--- src/rtl/pool_pkg.sv ---
// Shared constants for the 2x2 stride-1 pooling stage.
//   POOL_DATA_W  : default sample width (unsigned)
//   POOL_IN_DIM  : default input map height/width
//   POOL_OUT_DIM : pooled map height/width
//   POOL_CNT_W   : width of the row/column position counters
package pool_pkg;

  localparam int unsigned POOL_DATA_W  = 36;
  localparam int unsigned POOL_IN_DIM  = 5;
  localparam int unsigned POOL_OUT_DIM = POOL_IN_DIM - 1;
  localparam int unsigned POOL_CNT_W   = $clog2(POOL_IN_DIM);

endpackage

--- src/rtl/pool_reduce4.sv ---
// Two-stage registered reduction of a 2x2 window to one sample.
// Build option: define POOL_AVG_EN for floor-of-mean pooling; default is max pooling.
// Ports:
//   clk, rst_n       clock, asynchronous active-low reset
//   i_valid, i_last  window present this cycle / window is the last of its frame
//   i_a..i_d         window samples (upleft, up, left, current)
//   o_valid, o_last  registered result valid / last-of-frame pulse
//   o_data           registered result, 0 when o_valid is low
module pool_reduce4 #(
  parameter int unsigned DATA_W = 36
) (
  input  logic              clk,
  input  logic              rst_n,
  input  logic              i_valid,
  input  logic              i_last,
  input  logic [DATA_W-1:0] i_a,
  input  logic [DATA_W-1:0] i_b,
  input  logic [DATA_W-1:0] i_c,
  input  logic [DATA_W-1:0] i_d,
  output logic              o_valid,
  output logic              o_last,
  output logic [DATA_W-1:0] o_data
);

`ifdef POOL_AVG_EN
  // Pair sums need one carry bit; the final sum needs two.
  localparam int unsigned S1W = DATA_W + 1;
`else
  localparam int unsigned S1W = DATA_W;
`endif

  logic [S1W-1:0]    w_p0, w_p1;
  logic [S1W-1:0]    r_p0, r_p1;
  logic              r_s1_valid, r_s1_last;
  logic [DATA_W-1:0] w_res;

`ifdef POOL_AVG_EN
  logic [DATA_W+1:0] w_sum;

  always_comb begin
    w_p0  = {1'b0, i_a} + {1'b0, i_b};
    w_p1  = {1'b0, i_c} + {1'b0, i_d};
    w_sum = {1'b0, r_p0} + {1'b0, r_p1};
    // Mean of four DATA_W values always fits in DATA_W.
    w_res = DATA_W'(w_sum >> 2);
  end
`else
  always_comb begin
    w_p0  = (i_a > i_b) ? i_a : i_b;
    w_p1  = (i_c > i_d) ? i_c : i_d;
    w_res = (r_p0 > r_p1) ? r_p0 : r_p1;
  end
`endif

  // Stage 1: pairwise reduction. Valid bits advance every cycle.
  always_ff @(posedge clk or negedge rst_n) begin
    if (!rst_n) begin
      r_s1_valid <= 1'b0;
      r_s1_last  <= 1'b0;
      r_p0       <= '0;
      r_p1       <= '0;
    end else begin
      r_s1_valid <= i_valid;
      r_s1_last  <= i_valid & i_last;
      if (i_valid) begin
        r_p0 <= w_p0;
        r_p1 <= w_p1;
      end
    end
  end

  // Stage 2: final reduction; data forced to 0 on idle cycles.
  always_ff @(posedge clk or negedge rst_n) begin
    if (!rst_n) begin
      o_valid <= 1'b0;
      o_last  <= 1'b0;
      o_data  <= '0;
    end else begin
      o_valid <= r_s1_valid;
      o_last  <= r_s1_last;
      o_data  <= r_s1_valid ? w_res : '0;
    end
  end

endmodule

--- src/rtl/pool2x2_stream.sv ---
// Streaming 2x2 stride-1 pooling of a raster-ordered IN_DIM x IN_DIM map into an
// (IN_DIM-1) x (IN_DIM-1) map. Max pooling by default; define POOL_AVG_EN for average.
// Ports:
//   clk, rst_n   clock, asynchronous active-low reset
//   in_valid     In_OFM carries a sample this cycle
//   In_OFM       input sample, row-major order
//   out_valid    Out_Pool carries a pooled result
//   Out_Pool     pooled result, 0 when out_valid is low
//   frame_done   pulse with the last pooled result of a frame
module pool2x2_stream
  import pool_pkg::*;
#(
  parameter int unsigned DATA_W = POOL_DATA_W,
  parameter int unsigned IN_DIM = POOL_IN_DIM
) (
  input  logic              clk,
  input  logic              rst_n,
  input  logic              in_valid,
  input  logic [DATA_W-1:0] In_OFM,
  output logic              out_valid,
  output logic [DATA_W-1:0] Out_Pool,
  output logic              frame_done
);

  localparam int unsigned CntW = $clog2(IN_DIM);

  logic [CntW-1:0]   r_col, r_row;
  // r_sr[0] is the previous sample; r_sr[IN_DIM-1] / r_sr[IN_DIM] sit one row up.
  logic [DATA_W-1:0] r_sr [IN_DIM+1];
  logic              w_last_col, w_last_row;
  logic              w_win_valid, w_win_last;

  always_comb begin
    w_last_col  = (r_col == CntW'(IN_DIM - 1));
    w_last_row  = (r_row == CntW'(IN_DIM - 1));
    // Row 0 / column 0 windows would read stale line-buffer data; never emit them.
    w_win_valid = in_valid && (r_row != '0) && (r_col != '0);
    w_win_last  = w_win_valid && w_last_row && w_last_col;
  end

  always_ff @(posedge clk or negedge rst_n) begin
    if (!rst_n) begin
      r_col <= '0;
      r_row <= '0;
    end else if (in_valid) begin
      if (w_last_col) begin
        r_col <= '0;
        r_row <= w_last_row ? '0 : r_row + 1'b1;
      end else begin
        r_col <= r_col + 1'b1;
      end
    end
  end

  always_ff @(posedge clk or negedge rst_n) begin
    if (!rst_n) begin
      for (int unsigned i = 0; i <= IN_DIM; i++) begin
        r_sr[i] <= '0;
      end
    end else if (in_valid) begin
      r_sr[0] <= In_OFM;
      for (int unsigned i = 1; i <= IN_DIM; i++) begin
        r_sr[i] <= r_sr[i-1];
      end
    end
  end

  pool_reduce4 #(
    .DATA_W (DATA_W)
  ) u_reduce (
    .clk     (clk),
    .rst_n   (rst_n),
    .i_valid (w_win_valid),
    .i_last  (w_win_last),
    .i_a     (r_sr[IN_DIM]),
    .i_b     (r_sr[IN_DIM-1]),
    .i_c     (r_sr[0]),
    .i_d     (In_OFM),
    .o_valid (out_valid),
    .o_last  (frame_done),
    .o_data  (Out_Pool)
  );

endmodule

--- config.mk ---
export PLATFORM = ihp-sg13g2
export DESIGN_NAME = pool2x2_stream
export DESIGN_NICKNAME = d
export VERILOG_FILES = /design/src/rtl/pool_pkg.sv /design/src/rtl/pool_reduce4.sv /design/src/rtl/pool2x2_stream.sv
export SDC_FILE = /design/constraint.sdc
export NUM_CORES = 1
export LEC_CHECK = 0
export ABC_CLOCK_PERIOD_IN_PS = 2500
export BUFFER_PORTS_ARGS = -buffer_cell sg13g2_buf_4
export CAP_MARGIN = 20
export CORE_MARGIN = 20
export CORE_UTILIZATION = 55
export DETAILED_ROUTE_END_ITERATION = 8
export GPL_ROUTABILITY_DRIVEN = 1
export PLACE_DENSITY = 0.76
export SLEW_MARGIN = 40
export SYNTH_ARGS = -nofsm -noshare
export SYNTH_HDL_FRONTEND = slang
export SYNTH_SLANG_ARGS = --single-unit
--- constraint.sdc ---
create_clock -name clk -period 2.5 [get_ports clk]
set_input_delay 0.125 -clock clk [delete_from_list [all_inputs] [get_ports clk]]
set_output_delay 0.125 -clock clk [all_outputs]
set_load 0.1 [all_outputs]
==> run_summary.xml, run 1 <==
<?xml version="1.0" encoding="UTF-8"?>
<metrics>
  <group name="outcome">
    <metric name="status" unit="">finished, final reports clean</metric>
  </group>
  <group name="global_routing">
    <metric name="antenna_violations_before_repair" unit="">0</metric>
    <metric name="first_pass_grt_wire_length" unit="mm">95.12</metric>
    <metric name="grt_remaining_overflow" unit="">0</metric>
    <metric name="grtUsageTotal" unit="%">9.813</metric>
    <metric name="maximum_number_of_pins_on_one_net_before_global_route_repair" unit="">9</metric>
    <metric name="grt_pass1_vias" unit="">13646</metric>
  </group>
  <group name="placement">
    <metric name="dp.final_hpwl" unit="mm">47.90</metric>
    <metric name="placement.cell_area" unit="um2">32840</metric>
    <metric name="finalWeightedCongestion" unit="">0.4841</metric>
    <metric name="place.port_buffers" unit="">76</metric>
  </group>
  <group name="routing">
    <metric name="detail_route.vias_per_cell" unit="">6.886</metric>
    <metric name="drt-total-wl" unit="mm">61.69</metric>
    <metric name="detail-route-antenna-nets" unit="">0</metric>
    <metric name="first_pass_iters" unit="">5</metric>
    <metric name="route.vias.total" unit="">13993</metric>
    <metric name="detail_route.wl_per_cell" unit="um">30.36</metric>
    <metric name="post-route-drc-count" unit="">0</metric>
    <metric name="drtIter0Drc" unit="">929</metric>
  </group>
  <group name="cts">
    <metric name="cts_buffers" unit="">51</metric>
    <metric name="ctsRootBufferMaster" unit="">buf_8</metric>
    <metric name="worst_skew_pair.late_latency" unit="ns">0.32</metric>
    <metric name="cts.sinks" unit="">334</metric>
    <metric name="cts.repair.resized" unit="">0</metric>
    <metric name="ctsLongestPathBuffers" unit="">3</metric>
    <metric name="cts_tree" unit="">built</metric>
    <metric name="cts.htree.levels" unit="">3</metric>
    <metric name="clk_transition_reported_paths" unit="ns">0.03</metric>
  </group>
  <group name="setup_path">
    <metric name="cp_data_required_time" unit="ns">2.68</metric>
    <metric name="critPathCaptureType" unit="">flip-flop</metric>
    <metric name="setup.worst_path.class" unit="">in2reg</metric>
    <metric name="critical_path_peak_fanout" unit="">8</metric>
    <metric name="cp_slowest_cell" unit="">dlygate4sd3_1</metric>
    <metric name="arrival" unit="ns">2.52</metric>
    <metric name="cp.buffers_inverters" unit="">4</metric>
    <metric name="setup_slack_reg_to_reg" unit="ns">0.19</metric>
    <metric name="timing.critical_path.slowest_cell_delay" unit="ns">0.37</metric>
    <metric name="cpMostUsedCell" unit="">a221oi_1</metric>
    <metric name="worstSetupStartpointType" unit="">input port</metric>
    <metric name="largest_delay_contributor_family_on_the_critical_path" unit="">simple AND/OR/NAND/NOR gates</metric>
    <metric name="crit_path_cell_trace" unit="">dlygate4sd3_1, buf_4, or2_1, a221oi_1, nand4_1, nor3_1, and3_1, buf_1, buf_1, nand2_1, a221oi_1, a221oi_1</metric>
  </group>
  <group name="synth">
    <metric name="syn_avg_cell_area" unit="um2">17.48</metric>
    <metric name="post_synth_main_area_contributors" unit="">dfrbpq_1 49%, mux2_1 9.5%, a221oi_1 5.6%</metric>
    <metric name="syn-cell-area" unit="um2">33060</metric>
    <metric name="dominant_cell_type_by_area_after_synthesis" unit="">dfrbpq_1</metric>
    <metric name="post-synth-top-count-cell" unit="">dfrbpq_1</metric>
    <metric name="synth_ff_type" unit="">dfrbpq_1</metric>
    <metric name="ys_ff_latch" unit="">334</metric>
    <metric name="netlist_top_cells_count" unit="">334 x dfrbpq_1, 174 x mux2_1, 150 x nand2_1</metric>
    <metric name="post_synth_num_cell_types" unit="">38</metric>
    <metric name="postSynthCellCount" unit="">1891</metric>
    <metric name="netlist.area_leader.share" unit="%">49.49</metric>
    <metric name="syn-num-nets" unit="">1930</metric>
    <metric name="synth_sequential_area_ratio" unit="%">49.49</metric>
    <metric name="yosysWarnings" unit="">1</metric>
  </group>
  <group name="power">
    <metric name="switchingPower" unit="W">0.005691</metric>
    <metric name="leakagePower" unit="nW">1745</metric>
    <metric name="power.share.clock" unit="%">22.9</metric>
    <metric name="ir_drop" unit="mV">9.189</metric>
    <metric name="share_comb_of_total_power" unit="%">26.4</metric>
    <metric name="p_per_area" unit="nW/um2">560.4</metric>
    <metric name="power.share.sequential" unit="%">50.7</metric>
    <metric name="switching_part_of_the_total_power" unit="%">28.31</metric>
    <metric name="p_int" unit="W">0.01441</metric>
  </group>
  <group name="hold_path">
    <metric name="hold_class" unit="">in2reg</metric>
  </group>
  <group name="timing">
    <metric name="finalSetupViolations" unit="">0</metric>
    <metric name="timing.max_slew.rel_slack" unit="%">81.93</metric>
    <metric name="period_share" unit="%">93.35</metric>
    <metric name="final-max-slew-violation-count" unit="">0</metric>
    <metric name="fanout_violations" unit="">0</metric>
    <metric name="fin_skew" unit="ns">0.01063</metric>
    <metric name="report.final.hold_viol_count" unit="">0</metric>
    <metric name="layout_min_cycle_time" unit="ns">2.334</metric>
    <metric name="slew_of_the_pin_with_the_lowest_slew_margin" unit="ns">0.4532</metric>
    <metric name="f_max" unit="MHz">428.5</metric>
  </group>
  <group name="die">
    <metric name="die_h" unit="um">285.2</metric>
    <metric name="pin_count" unit="">77</metric>
    <metric name="fp.coreArea" unit="um2">59220</metric>
    <metric name="tap-cell-count" unit="">0</metric>
    <metric name="fp.dieW" unit="um">285.2</metric>
    <metric name="dieArea" unit="um2">81330</metric>
    <metric name="initial_core_util" unit="%">55.83</metric>
    <metric name="rows" unit="">64</metric>
  </group>
  <group name="layout">
    <metric name="fillCellCount" unit="">2798</metric>
    <metric name="flow.area_growth_from_synthesis" unit="%">8.495</metric>
    <metric name="final_core_utilization" unit="%">60.57</metric>
    <metric name="finish.net_count" unit="">2066</metric>
    <metric name="drive_above_1_share" unit="%">7.628</metric>
    <metric name="antennaDiodeCount" unit="">0</metric>
    <metric name="final_cell_area" unit="um2">35870</metric>
  </group>
  <group name="job">
    <metric name="drv.max_cap_violation_count" unit="">0</metric>
  </group>
</metrics>
state kept, by name (all words and copies together), names as in the netlist:
| name | count |
|---|---|
| u_reduce.o_last | 1 |
| u_reduce.o_valid | 1 |
| u_reduce.r_p1 | 36 |
| u_reduce.o_data | 36 |
| r_col | 3 |
| u_reduce.r_s1_valid | 1 |
| r_sr | 216 |
| u_reduce.r_p0 | 36 |
| u_reduce.r_s1_last | 1 |
| r_row | 3 |
final cells by class:
type / count / area [um2] / share of cell area (%)
Multi-Input combinational cell: 1184 / 13110 / 36.55
Clock inverter: 1 / 7.258 / 0.02023
Timing Repair Buffer: 314 / 3222 / 8.983
Sequential cell: 334 / 16360 / 45.61
Inverter: 142 / 780.2 / 2.175
Clock buffer: 57 / 2390 / 6.662
cells in the final DEF, fill, tap and decap left out, types with 46 or more instances in the layout:
cell type and n:
buf_1 189, buf_16 48, nand2_1 150, and2_1 99, mux2_1 174, nand3_1 50
inv_1 140, a221oi_1 128, dfrbpq_1 334, nor2_1 149, o21ai_1 128, nand2b_1 46
buf_4 77
timing repair:
| action | in CTS | in global routing |
|---|---|---|
| hold buffers | 36 | 1 |
| endpoints found under the setup margin | 0 | 34 |
| setup buffers | 0 | 3 |
| hold endpoints to repair | 58 | 3 |
power groups by stage:
stage / Clock (W) / Sequential (W) / Combinational, W
2_1_floorplan: 0 / 0.0105 / 0.00390
3_5_place_dp: 0 / 0.0102 / 0.00520
3_3_place_gp: 0 / 0.0102 / 0.00503
5_1_grt: 0.00480 / 0.0103 / 0.00572
4_1_cts: 0.00462 / 0.0102 / 0.00527
6_report: 0.00460 / 0.0102 / 0.00530
per-stage QoR:
step | setup TNS (ns) | hold WS, ns | cells | total power [W] | worst slack [ns]
after detailed placement | 0 | 0.1868 | 1934 | 0.01543 | 0.01328
after CTS | 0 | 0.008700 | 2028 | 0.02008 | 0.01500
after floorplan | 0 | 0.1836 | 1891 | 0.01441 | 0.8160
final | 0 | 0.1439 | 2032 | 0.02010 | 0.1662
after global placement | 0 | 0.1915 | 1934 | 0.01522 | 0.05835
after global routing | -0.0007825 | 0.1312 | 2032 | 0.02086 | -0.0007825
worst reg2reg max path, stage by stage, from the launching register on:
cell,delay (ns)
dfrbpq_1,0.23
xnor2_1,0.12
nand4_1,0.27
nor4_2,0.26
nand4_1,0.16
buf_4,0.12
buf_1,0.07
o21ai_1,0.17
buf_1,0.22
buf_1,0.23
nand3_1,0.15
a22oi_1,0.12
a221oi_1,0.06
path summary, 6_finish.rpt:
path                                         startpoint                             to  depth (start not counted)
max                                          In_OFM[14]  u_reduce.r_p1[11]$_DFFE_PN0P_                         12
min                                            in_valid          r_sr[200]$_DFFE_PN0P_                          3
max reg2reg                        r_sr[28]$_DFFE_PN0P_  u_reduce.r_p0[28]$_DFFE_PN0P_                         12
min reg2reg                u_reduce.r_s1_last$_DFF_PN0_      u_reduce.o_last$_DFF_PN0_                          0
max in group asynchronous                         rst_n           r_row[2]$_DFFE_PN0P_                          6
min in group asynchronous                         rst_n          r_sr[188]$_DFFE_PN0P_                          2
kinds of logic (layout without fill, tap and decap cells):
logic type	count (synthesis)	after routing	share of synthesized area (%)
buffers and inverters	373	514	10.86
AOI/OAI and AO/OA	331	331	11.48
muxes	175	175	9.610
DFF	334	334	49.49
and+or+nand+nor	611	611	15.61
xor gates and xnor gates	67	67	2.942
metal layers:
layer | GRT usage, % | wire length (um) | up-vias
Metal3 | 15.68 | 27690 | 606
Metal4 | 0.5808 | 3401 | 4
Metal1 | - | - | 6943
Metal2 | 23.90 | 30580 | 6440
Metal5 | 0 | 27 | -
(Power assumes the default switching activity.)
==> inputs of run 2 (changes only) <==
--- a/config.mk
+++ b/config.mk
@@ -13,7 +13,9 @@
 export DETAILED_ROUTE_END_ITERATION = 8
 export GPL_ROUTABILITY_DRIVEN = 1
 export PLACE_DENSITY = 0.76
+export REMOVE_ABC_BUFFERS = 1
 export SLEW_MARGIN = 40
 export SYNTH_ARGS = -nofsm -noshare
 export SYNTH_HDL_FRONTEND = slang
 export SYNTH_SLANG_ARGS = --single-unit
+export TNS_END_PERCENT = 100
==> run_summary.xml, run 2 (same netlist as run 1, synthesis figures left out) <==
<?xml version="1.0" encoding="UTF-8"?>
<metrics>
  <group name="power">
    <metric name="share_comb_of_total_power" unit="%">26.9</metric>
    <metric name="power.share.clock" unit="%">22.9</metric>
    <metric name="ir_drop" unit="mV">13.35</metric>
    <metric name="p_per_area" unit="nW/um2">560.6</metric>
    <metric name="leakagePower" unit="nW">1719</metric>
    <metric name="switching_part_of_the_total_power" unit="%">28.36</metric>
    <metric name="p_int" unit="W">0.01443</metric>
    <metric name="switchingPower" unit="W">0.005714</metric>
    <metric name="power.share.sequential" unit="%">50.2</metric>
  </group>
  <group name="setup_path">
    <metric name="critical_path.endpoint" unit="">u_reduce.r_p1[13]$_DFFE_PN0P_</metric>
    <metric name="critPathCaptureType" unit="">flip-flop</metric>
    <metric name="cp_data_required_time" unit="ns">2.68</metric>
    <metric name="setup.worst_path.class" unit="">in2reg</metric>
    <metric name="arrival" unit="ns">2.58</metric>
    <metric name="setup_slack_reg_to_reg" unit="ns">0.17</metric>
    <metric name="worstSetupStartpointType" unit="">input port</metric>
    <metric name="reg2reg_from" unit="">r_sr[211]$_DFFE_PN0P_</metric>
    <metric name="worstRegToRegCells" unit="">10</metric>
    <metric name="critical_path_peak_fanout" unit="">8</metric>
    <metric name="setup.worst_path.start" unit="">In_OFM[31]</metric>
    <metric name="worst_r2r_endpoint" unit="">u_reduce.r_p1[13]$_DFFE_PN0P_</metric>
  </group>
  <group name="placement">
    <metric name="placement.cell_area" unit="um2">32900</metric>
    <metric name="finalWeightedCongestion" unit="">0.4955</metric>
    <metric name="place.port_buffers" unit="">76</metric>
    <metric name="dp.final_hpwl" unit="mm">47.10</metric>
  </group>
  <group name="timing">
    <metric name="report.final.hold_viol_count" unit="">0</metric>
    <metric name="grt_setup_unrepaired" unit="">no</metric>
    <metric name="fin_skew" unit="ns">0.01284</metric>
    <metric name="slew_of_the_pin_with_the_lowest_slew_margin" unit="ns">0.4445</metric>
    <metric name="f_max" unit="MHz">417.6</metric>
    <metric name="fanout_violations" unit="">0</metric>
    <metric name="timing.hold.ws" unit="ns">0.1264</metric>
    <metric name="final-max-slew-violation-count" unit="">0</metric>
    <metric name="layout_min_cycle_time" unit="ns">2.395</metric>
    <metric name="period_share" unit="%">95.79</metric>
    <metric name="timing.max_slew.rel_slack" unit="%">82.27</metric>
    <metric name="finalSetupViolations" unit="">0</metric>
  </group>
  <group name="cts">
    <metric name="cts.sinks" unit="">334</metric>
    <metric name="ctsLongestPathBuffers" unit="">3</metric>
    <metric name="cts_buffers" unit="">51</metric>
    <metric name="cts.htree.levels" unit="">3</metric>
    <metric name="cts_tree" unit="">built</metric>
    <metric name="ctsRootBufferMaster" unit="">buf_8</metric>
    <metric name="worst_skew_pair.late_latency" unit="ns">0.32</metric>
    <metric name="clk_transition_reported_paths" unit="ns">0.03</metric>
  </group>
  <group name="layout">
    <metric name="layout.cells.most_common_list" unit="">334 x dfrbpq_1, 197 x buf_1, 174 x mux2_1</metric>
    <metric name="antennaDiodeCount" unit="">0</metric>
    <metric name="max_reg_flops" unit="">216</metric>
    <metric name="drive_above_1_share" unit="%">7.738</metric>
    <metric name="final_core_utilization" unit="%">60.69</metric>
    <metric name="finish.net_count" unit="">2076</metric>
    <metric name="multiInputGateArea" unit="um2">13110</metric>
    <metric name="fillCellCount" unit="">2891</metric>
    <metric name="most_frequent_standard_cell_in_the_layout_excluding_fill_and_tap_cells" unit="">dfrbpq_1</metric>
    <metric name="flow.area_growth_from_synthesis" unit="%">8.704</metric>
    <metric name="final_cell_area" unit="um2">35940</metric>
    <metric name="seqCellArea" unit="um2">16360</metric>
    <metric name="registers.top_by_ff_count" unit="">r_sr</metric>
  </group>
  <group name="routing">
    <metric name="drt-total-wl" unit="mm">61.94</metric>
    <metric name="route.vias.total" unit="">14088</metric>
    <metric name="first_pass_iters" unit="">4</metric>
    <metric name="detail-route-antenna-nets" unit="">0</metric>
    <metric name="post-route-drc-count" unit="">0</metric>
    <metric name="detail_route.vias_per_cell" unit="">6.899</metric>
    <metric name="detail_route.wl_per_cell" unit="um">30.33</metric>
    <metric name="drtIter0Drc" unit="">1002</metric>
  </group>
  <group name="global_routing">
    <metric name="grt_pass1_vias" unit="">13774</metric>
    <metric name="grt_remaining_overflow" unit="">0</metric>
    <metric name="grtUsageTotal" unit="%">9.839</metric>
    <metric name="maximum_number_of_pins_on_one_net_before_global_route_repair" unit="">9</metric>
    <metric name="antenna_violations_before_repair" unit="">0</metric>
    <metric name="first_pass_grt_wire_length" unit="mm">95.52</metric>
  </group>
  <group name="outcome">
    <metric name="status" unit="">finished, final reports clean</metric>
  </group>
  <group name="job">
    <metric name="drv.max_cap_violation_count" unit="">0</metric>
  </group>
  <group name="die">
    <metric name="rows" unit="">64</metric>
    <metric name="die_h" unit="um">285.2</metric>
    <metric name="tap-cell-count" unit="">0</metric>
    <metric name="fp.coreArea" unit="um2">59220</metric>
    <metric name="pin_count" unit="">77</metric>
    <metric name="dieArea" unit="um2">81330</metric>
    <metric name="fp.dieW" unit="um">285.2</metric>
    <metric name="initial_core_util" unit="%">55.83</metric>
  </group>
  <group name="hold_path">
    <metric name="timing.hold.worst.start" unit="">in_valid</metric>
    <metric name="hold_class" unit="">in2reg</metric>
  </group>
</metrics>
run 2: changes by cell type in the layout (fill, tap and decap cells not counted):
cell | before | now
buf_1 | 189 | 197
buf_4 | 77 | 80
buf_8 | 11 | 9
a21oi_1 | 27 | 26
a21oi_2 | 0 | 1
buf_2 | 9 | 10
run 2: power groups by stage:
stage                     sequential (W)  clock, W  combinational, W
after floorplan                   0.0107         0           0.00301
after global placement            0.0101         0           0.00515
after detailed placement          0.0101         0           0.00528
after CTS                         0.0101   0.00464           0.00536
after global routing              0.0102   0.00482           0.00583
final                             0.0101   0.00462           0.00542
run 2: worst min path at each step:
stage	to	slack, ns	cells after the start
2_1_floorplan	u_reduce.o_last$_DFF_PN0_	0.18	0
3_3_place_gp	u_reduce.o_last$_DFF_PN0_	0.19	0
3_5_place_dp	u_reduce.o_last$_DFF_PN0_	0.19	0
4_1_cts	r_sr[6]$_DFFE_PN0P_	0.01	1
5_1_grt	r_sr[42]$_DFFE_PN0P_	0.10	4
6_report	r_sr[42]$_DFFE_PN0P_	0.13	4
run 2: timing repair:
action                                  in CTS  in global routing
setup buffers                                0                  4
resized for setup                            0                  1
endpoints found under the setup margin       0                 26
endpoints found under the hold margin       61                  1
hold buffers                                36                  1
run 2: worst max-delay path, stage by stage:
cell           delay, ns
dlygate4sd3_1       0.37
buf_4               0.10
or2_1               0.11
a221oi_1            0.21
nand3_1             0.32
nor2_1              0.21
nand3_1             0.21
and2_1              0.24
buf_1               0.20
buf_1               0.19
a221oi_1            0.19
a221oi_1            0.08
run 2: per-layer routing:
layer	GRT usage [%]	vias to the layer above	routed length, um
Metal5	0	-	39
Metal4	0.3463	4	3110
Metal3	15.19	524	27190
Metal2	24.87	6583	31600
Metal1	-	6977	-
run 2: area by class of cell:
| class | count | area share [%] |
|---|---|---|
| Clock buffer | 57 | 6.649 |
| Sequential cell | 334 | 45.53 |
| Timing Repair Buffer | 324 | 9.143 |
| Inverter | 142 | 2.171 |
| Clock inverter | 1 | 0.02019 |
| Multi-Input combinational cell | 1184 | 36.49 |
run 2: stage by stage:
step | TNS [ns] | std cells | setup slack, ns | total power [W]
floorplan | -111.07 | 1660 | -1.797 | 0.01375
global placement | 0 | 1943 | 0.1538 | 0.01524
detailed placement | 0 | 1943 | 0.1154 | 0.01542
CTS | 0 | 2037 | 0.09421 | 0.02009
global route | 0 | 2042 | 0.005703 | 0.02089
finish | 0 | 2042 | 0.1052 | 0.02015
==> inputs of run 3 (changes only) <==
--- a/config.mk
+++ b/config.mk
@@ -5,6 +5,7 @@
 export SDC_FILE = /design/constraint.sdc
 export NUM_CORES = 1
 export LEC_CHECK = 0
+export ABC_AREA = 1
 export ABC_CLOCK_PERIOD_IN_PS = 2500
 export BUFFER_PORTS_ARGS = -buffer_cell sg13g2_buf_4
 export CAP_MARGIN = 20
==> run_summary.xml, run 3 <==
<?xml version="1.0" encoding="UTF-8"?>
<metrics>
  <group name="outcome">
    <metric name="status" unit="">finished, final reports clean</metric>
  </group>
  <group name="die">
    <metric name="tap-cell-count" unit="">0</metric>
    <metric name="dieArea" unit="um2">74660</metric>
    <metric name="die_h" unit="um">273.2</metric>
    <metric name="pin_count" unit="">77</metric>
    <metric name="initial_core_util" unit="%">56.67</metric>
    <metric name="fp.dieW" unit="um">273.2</metric>
    <metric name="fp.coreArea" unit="um2">52800</metric>
    <metric name="rows" unit="">60</metric>
  </group>
  <group name="timing">
    <metric name="final-max-slew-violation-count" unit="">0</metric>
    <metric name="fanout_violations" unit="">0</metric>
    <metric name="fin_skew" unit="ns">0.01281</metric>
    <metric name="layout_min_cycle_time" unit="ns">2.378</metric>
    <metric name="grt_setup_unrepaired" unit="">no</metric>
    <metric name="slew_of_the_pin_with_the_lowest_slew_margin" unit="ns">0.4371</metric>
    <metric name="period_share" unit="%">95.14</metric>
    <metric name="report.final.hold_viol_count" unit="">0</metric>
    <metric name="finalSetupViolations" unit="">0</metric>
    <metric name="postLayoutSetupSlackWorst" unit="ns">0.1216</metric>
    <metric name="f_max" unit="MHz">420.4</metric>
    <metric name="timing.max_slew.rel_slack" unit="%">82.57</metric>
  </group>
  <group name="routing">
    <metric name="drtIter0Drc" unit="">808</metric>
    <metric name="detail-route-antenna-nets" unit="">0</metric>
    <metric name="drt-total-wl" unit="mm">57.79</metric>
    <metric name="post-route-drc-count" unit="">0</metric>
    <metric name="detail_route.vias_per_cell" unit="">6.264</metric>
    <metric name="route.vias.total" unit="">13812</metric>
    <metric name="detail_route.wl_per_cell" unit="um">26.21</metric>
    <metric name="first_pass_iters" unit="">5</metric>
  </group>
  <group name="placement">
    <metric name="placed_cells" unit="">2111</metric>
    <metric name="place_ws" unit="ns">0.1342</metric>
    <metric name="finalWeightedCongestion" unit="">0.4971</metric>
    <metric name="dp.final_hpwl" unit="mm">44.58</metric>
    <metric name="placement.cell_area" unit="um2">31580</metric>
    <metric name="place.port_buffers" unit="">76</metric>
  </group>
  <group name="layout">
    <metric name="drive_above_1_share" unit="%">11.66</metric>
    <metric name="fillCellCount" unit="">2531</metric>
    <metric name="antennaDiodeCount" unit="">0</metric>
    <metric name="max_reg_flops" unit="">216</metric>
    <metric name="registers.top_by_ff_count" unit="">r_sr</metric>
    <metric name="layout.cells.most_common_list" unit="">388 x nand2_1, 334 x dfrbpq_1, 214 x inv_1</metric>
    <metric name="multiInputGateArea" unit="um2">11170</metric>
    <metric name="finish.net_count" unit="">2239</metric>
    <metric name="most_frequent_standard_cell_in_the_layout_excluding_fill_and_tap_cells" unit="">nand2_1</metric>
    <metric name="flow.area_growth_from_synthesis" unit="%">15.55</metric>
    <metric name="layout.cells.non_filler" unit="">2205</metric>
    <metric name="seqCellArea" unit="um2">16360</metric>
    <metric name="final_cell_area" unit="um2">34580</metric>
  </group>
  <group name="hold_path">
    <metric name="min_to" unit="">r_sr[110]$_DFFE_PN0P_</metric>
    <metric name="hold_path_depth" unit="">4</metric>
    <metric name="hold_class" unit="">in2reg</metric>
    <metric name="timing.hold.worst.start" unit="">in_valid</metric>
  </group>
  <group name="cts">
    <metric name="cts_buffers" unit="">51</metric>
    <metric name="cts.sinks" unit="">334</metric>
    <metric name="ctsRootBufferMaster" unit="">buf_8</metric>
    <metric name="clk_transition_reported_paths" unit="ns">0.03</metric>
    <metric name="cts.htree.levels" unit="">3</metric>
    <metric name="ctsLongestPathBuffers" unit="">3</metric>
    <metric name="postCtsSetupBuffers" unit="">0</metric>
    <metric name="worst_skew_pair.late_latency" unit="ns">0.32</metric>
    <metric name="cts_tree" unit="">built</metric>
  </group>
  <group name="global_routing">
    <metric name="grtUsageTotal" unit="%">10.14</metric>
    <metric name="first_pass_grt_wire_length" unit="mm">91.03</metric>
    <metric name="maximum_number_of_pins_on_one_net_before_global_route_repair" unit="">9</metric>
    <metric name="grt_remaining_overflow" unit="">0</metric>
    <metric name="antenna_violations_before_repair" unit="">0</metric>
    <metric name="grt_pass1_vias" unit="">13679</metric>
  </group>
  <group name="setup_path">
    <metric name="worst_r2r_endpoint" unit="">u_reduce.r_p1[19]$_DFFE_PN0P_</metric>
    <metric name="setup_slack_reg_to_reg" unit="ns">0.21</metric>
    <metric name="worstRegToRegCells" unit="">13</metric>
    <metric name="reg2reg_from" unit="">r_sr[215]$_DFFE_PN0P_</metric>
    <metric name="critical_path_peak_fanout" unit="">8</metric>
    <metric name="setup.worst_path.class" unit="">in2reg</metric>
    <metric name="worstSetupStartpointType" unit="">input port</metric>
    <metric name="critPathCaptureType" unit="">flip-flop</metric>
    <metric name="arrival" unit="ns">2.58</metric>
    <metric name="cp_data_required_time" unit="ns">2.70</metric>
  </group>
  <group name="synth">
    <metric name="syn_avg_cell_area" unit="um2">15.58</metric>
    <metric name="netlist.area_leader.share" unit="%">54.69</metric>
    <metric name="post-synth-top-count-cell" unit="">nand2_1</metric>
    <metric name="postSynthCellCount" unit="">1921</metric>
    <metric name="synth_sequential_area_ratio" unit="%">54.69</metric>
    <metric name="ys_ff_latch" unit="">334</metric>
    <metric name="synth_ff_type" unit="">dfrbpq_1</metric>
    <metric name="post_synth_main_area_contributors" unit="">dfrbpq_1 55%, nand2_1 9.4%, nand3_1 5.7%</metric>
    <metric name="syn-cell-area" unit="um2">29920</metric>
    <metric name="yosysWarnings" unit="">1</metric>
    <metric name="post_synth_num_cell_types" unit="">34</metric>
    <metric name="dominant_cell_type_by_area_after_synthesis" unit="">dfrbpq_1</metric>
    <metric name="netlist_top_cells_count" unit="">389 x nand2_1, 334 x dfrbpq_1, 214 x inv_1</metric>
  </group>
  <group name="power">
    <metric name="ir_drop" unit="mV">6.861</metric>
    <metric name="p_per_area" unit="nW/um2">529.1</metric>
    <metric name="leakagePower" unit="nW">1385</metric>
  </group>
  <group name="job">
    <metric name="drv.max_cap_violation_count" unit="">0</metric>
  </group>
</metrics>
[run 3: cell types whose count changed after synthesis, moves of 86 or more]
cell      previous run  this run
and2_1              99         2
nand2_1            150       389
a221oi_1           128         3
mux2_1             174        39
nand3_1             50       189
a21oi_1             27       113
[run 3: stage by stage]
step                      util, %  hold slack, ns  TNS (ns)  power, W
final                       65.48          0.1717         0   0.01829
after global routing        65.48          0.1516         0   0.01904
after CTS                   65.46          0.1513         0   0.01826
after detailed placement    59.80          0.1911         0   0.01361
after global placement      59.80          0.1862         0   0.01345
after floorplan                 -          0.1836   -137.35   0.01212
[run 3: what timing repair did]
item                                    CTS  global route
resized for setup                         0             2
endpoints found under the setup margin    0            17
hold endpoints to repair                 36             0
hold buffers                             36             0
[run 3: logic make-up after synthesis]
kind of cell              synth area share, %
and+or+nand+nor                         24.86
buffers and inverters                   8.017
DFF                                     54.69
AOI/OAI and AO/OA                       9.977
muxes                                   2.365
xor gates and xnor gates              0.09703
[run 3: worst max path at each step]
stage,startpoint,to,slack (ns),cells after the start
2_1_floorplan,r_col[0]$_DFFE_PN0P_,u_reduce.r_p0[0]$_DFFE_PN0P_,-1.94,5
3_3_place_gp,In_OFM[34],u_reduce.r_p1[21]$_DFFE_PN0P_,0.13,15
3_5_place_dp,In_OFM[34],u_reduce.r_p1[16]$_DFFE_PN0P_,0.13,15
4_1_cts,In_OFM[34],u_reduce.r_p1[21]$_DFFE_PN0P_,0.08,16
5_1_grt,u_reduce.r_p1[7]$_DFFE_PN0P_,u_reduce.o_data[5]$_DFF_PN0_,0.03,20
6_report,In_OFM[34],u_reduce.r_p1[19]$_DFFE_PN0P_,0.12,16
[run 3: power by group]
part | switching [W] | internal, W | total (W)
registers | 0.000606 | 0.00884 | 0.00945
clock network | 0.00156 | 0.00304 | 0.00460
logic | 0.00279 | 0.00145 | 0.00425
total | 0.00496 | 0.0133 | 0.0183
[run 3: critical path, stage by stage]
cell	delay [ns]
dlygate4sd3_1	0.35
buf_4	0.09
inv_1	0.06
nand2_1	0.06
nor2b_1	0.12
o21ai_1	0.09
nor4_2	0.19
nand4_1	0.35
nor2_1	0.11
nand4_1	0.23
buf_1	0.22
buf_1	0.17
buf_1	0.17
nand3_1	0.08
nand3_1	0.11
nand2_1	0.04
[run 3: final cells by class]
cell class / instances / area share, %
repair buffers: 326 / 9.593
clock inverters: 1 / 0.02099
clock buffers: 57 / 6.911
multi-input cells: 1252 / 32.32
flip-flops and latches: 334 / 47.32
inverters: 235 / 3.831
[run 3: routing by layer]
metal / routed length [um] / up-vias / global-route usage [%]
Metal2: 30810 / 6310 / 26.05
Metal5: 15 / - / 0
Metal3: 24560 / 420 / 15.47
Metal1: - / 7080 / -
Metal4: 2407 / 2 / 0.09837
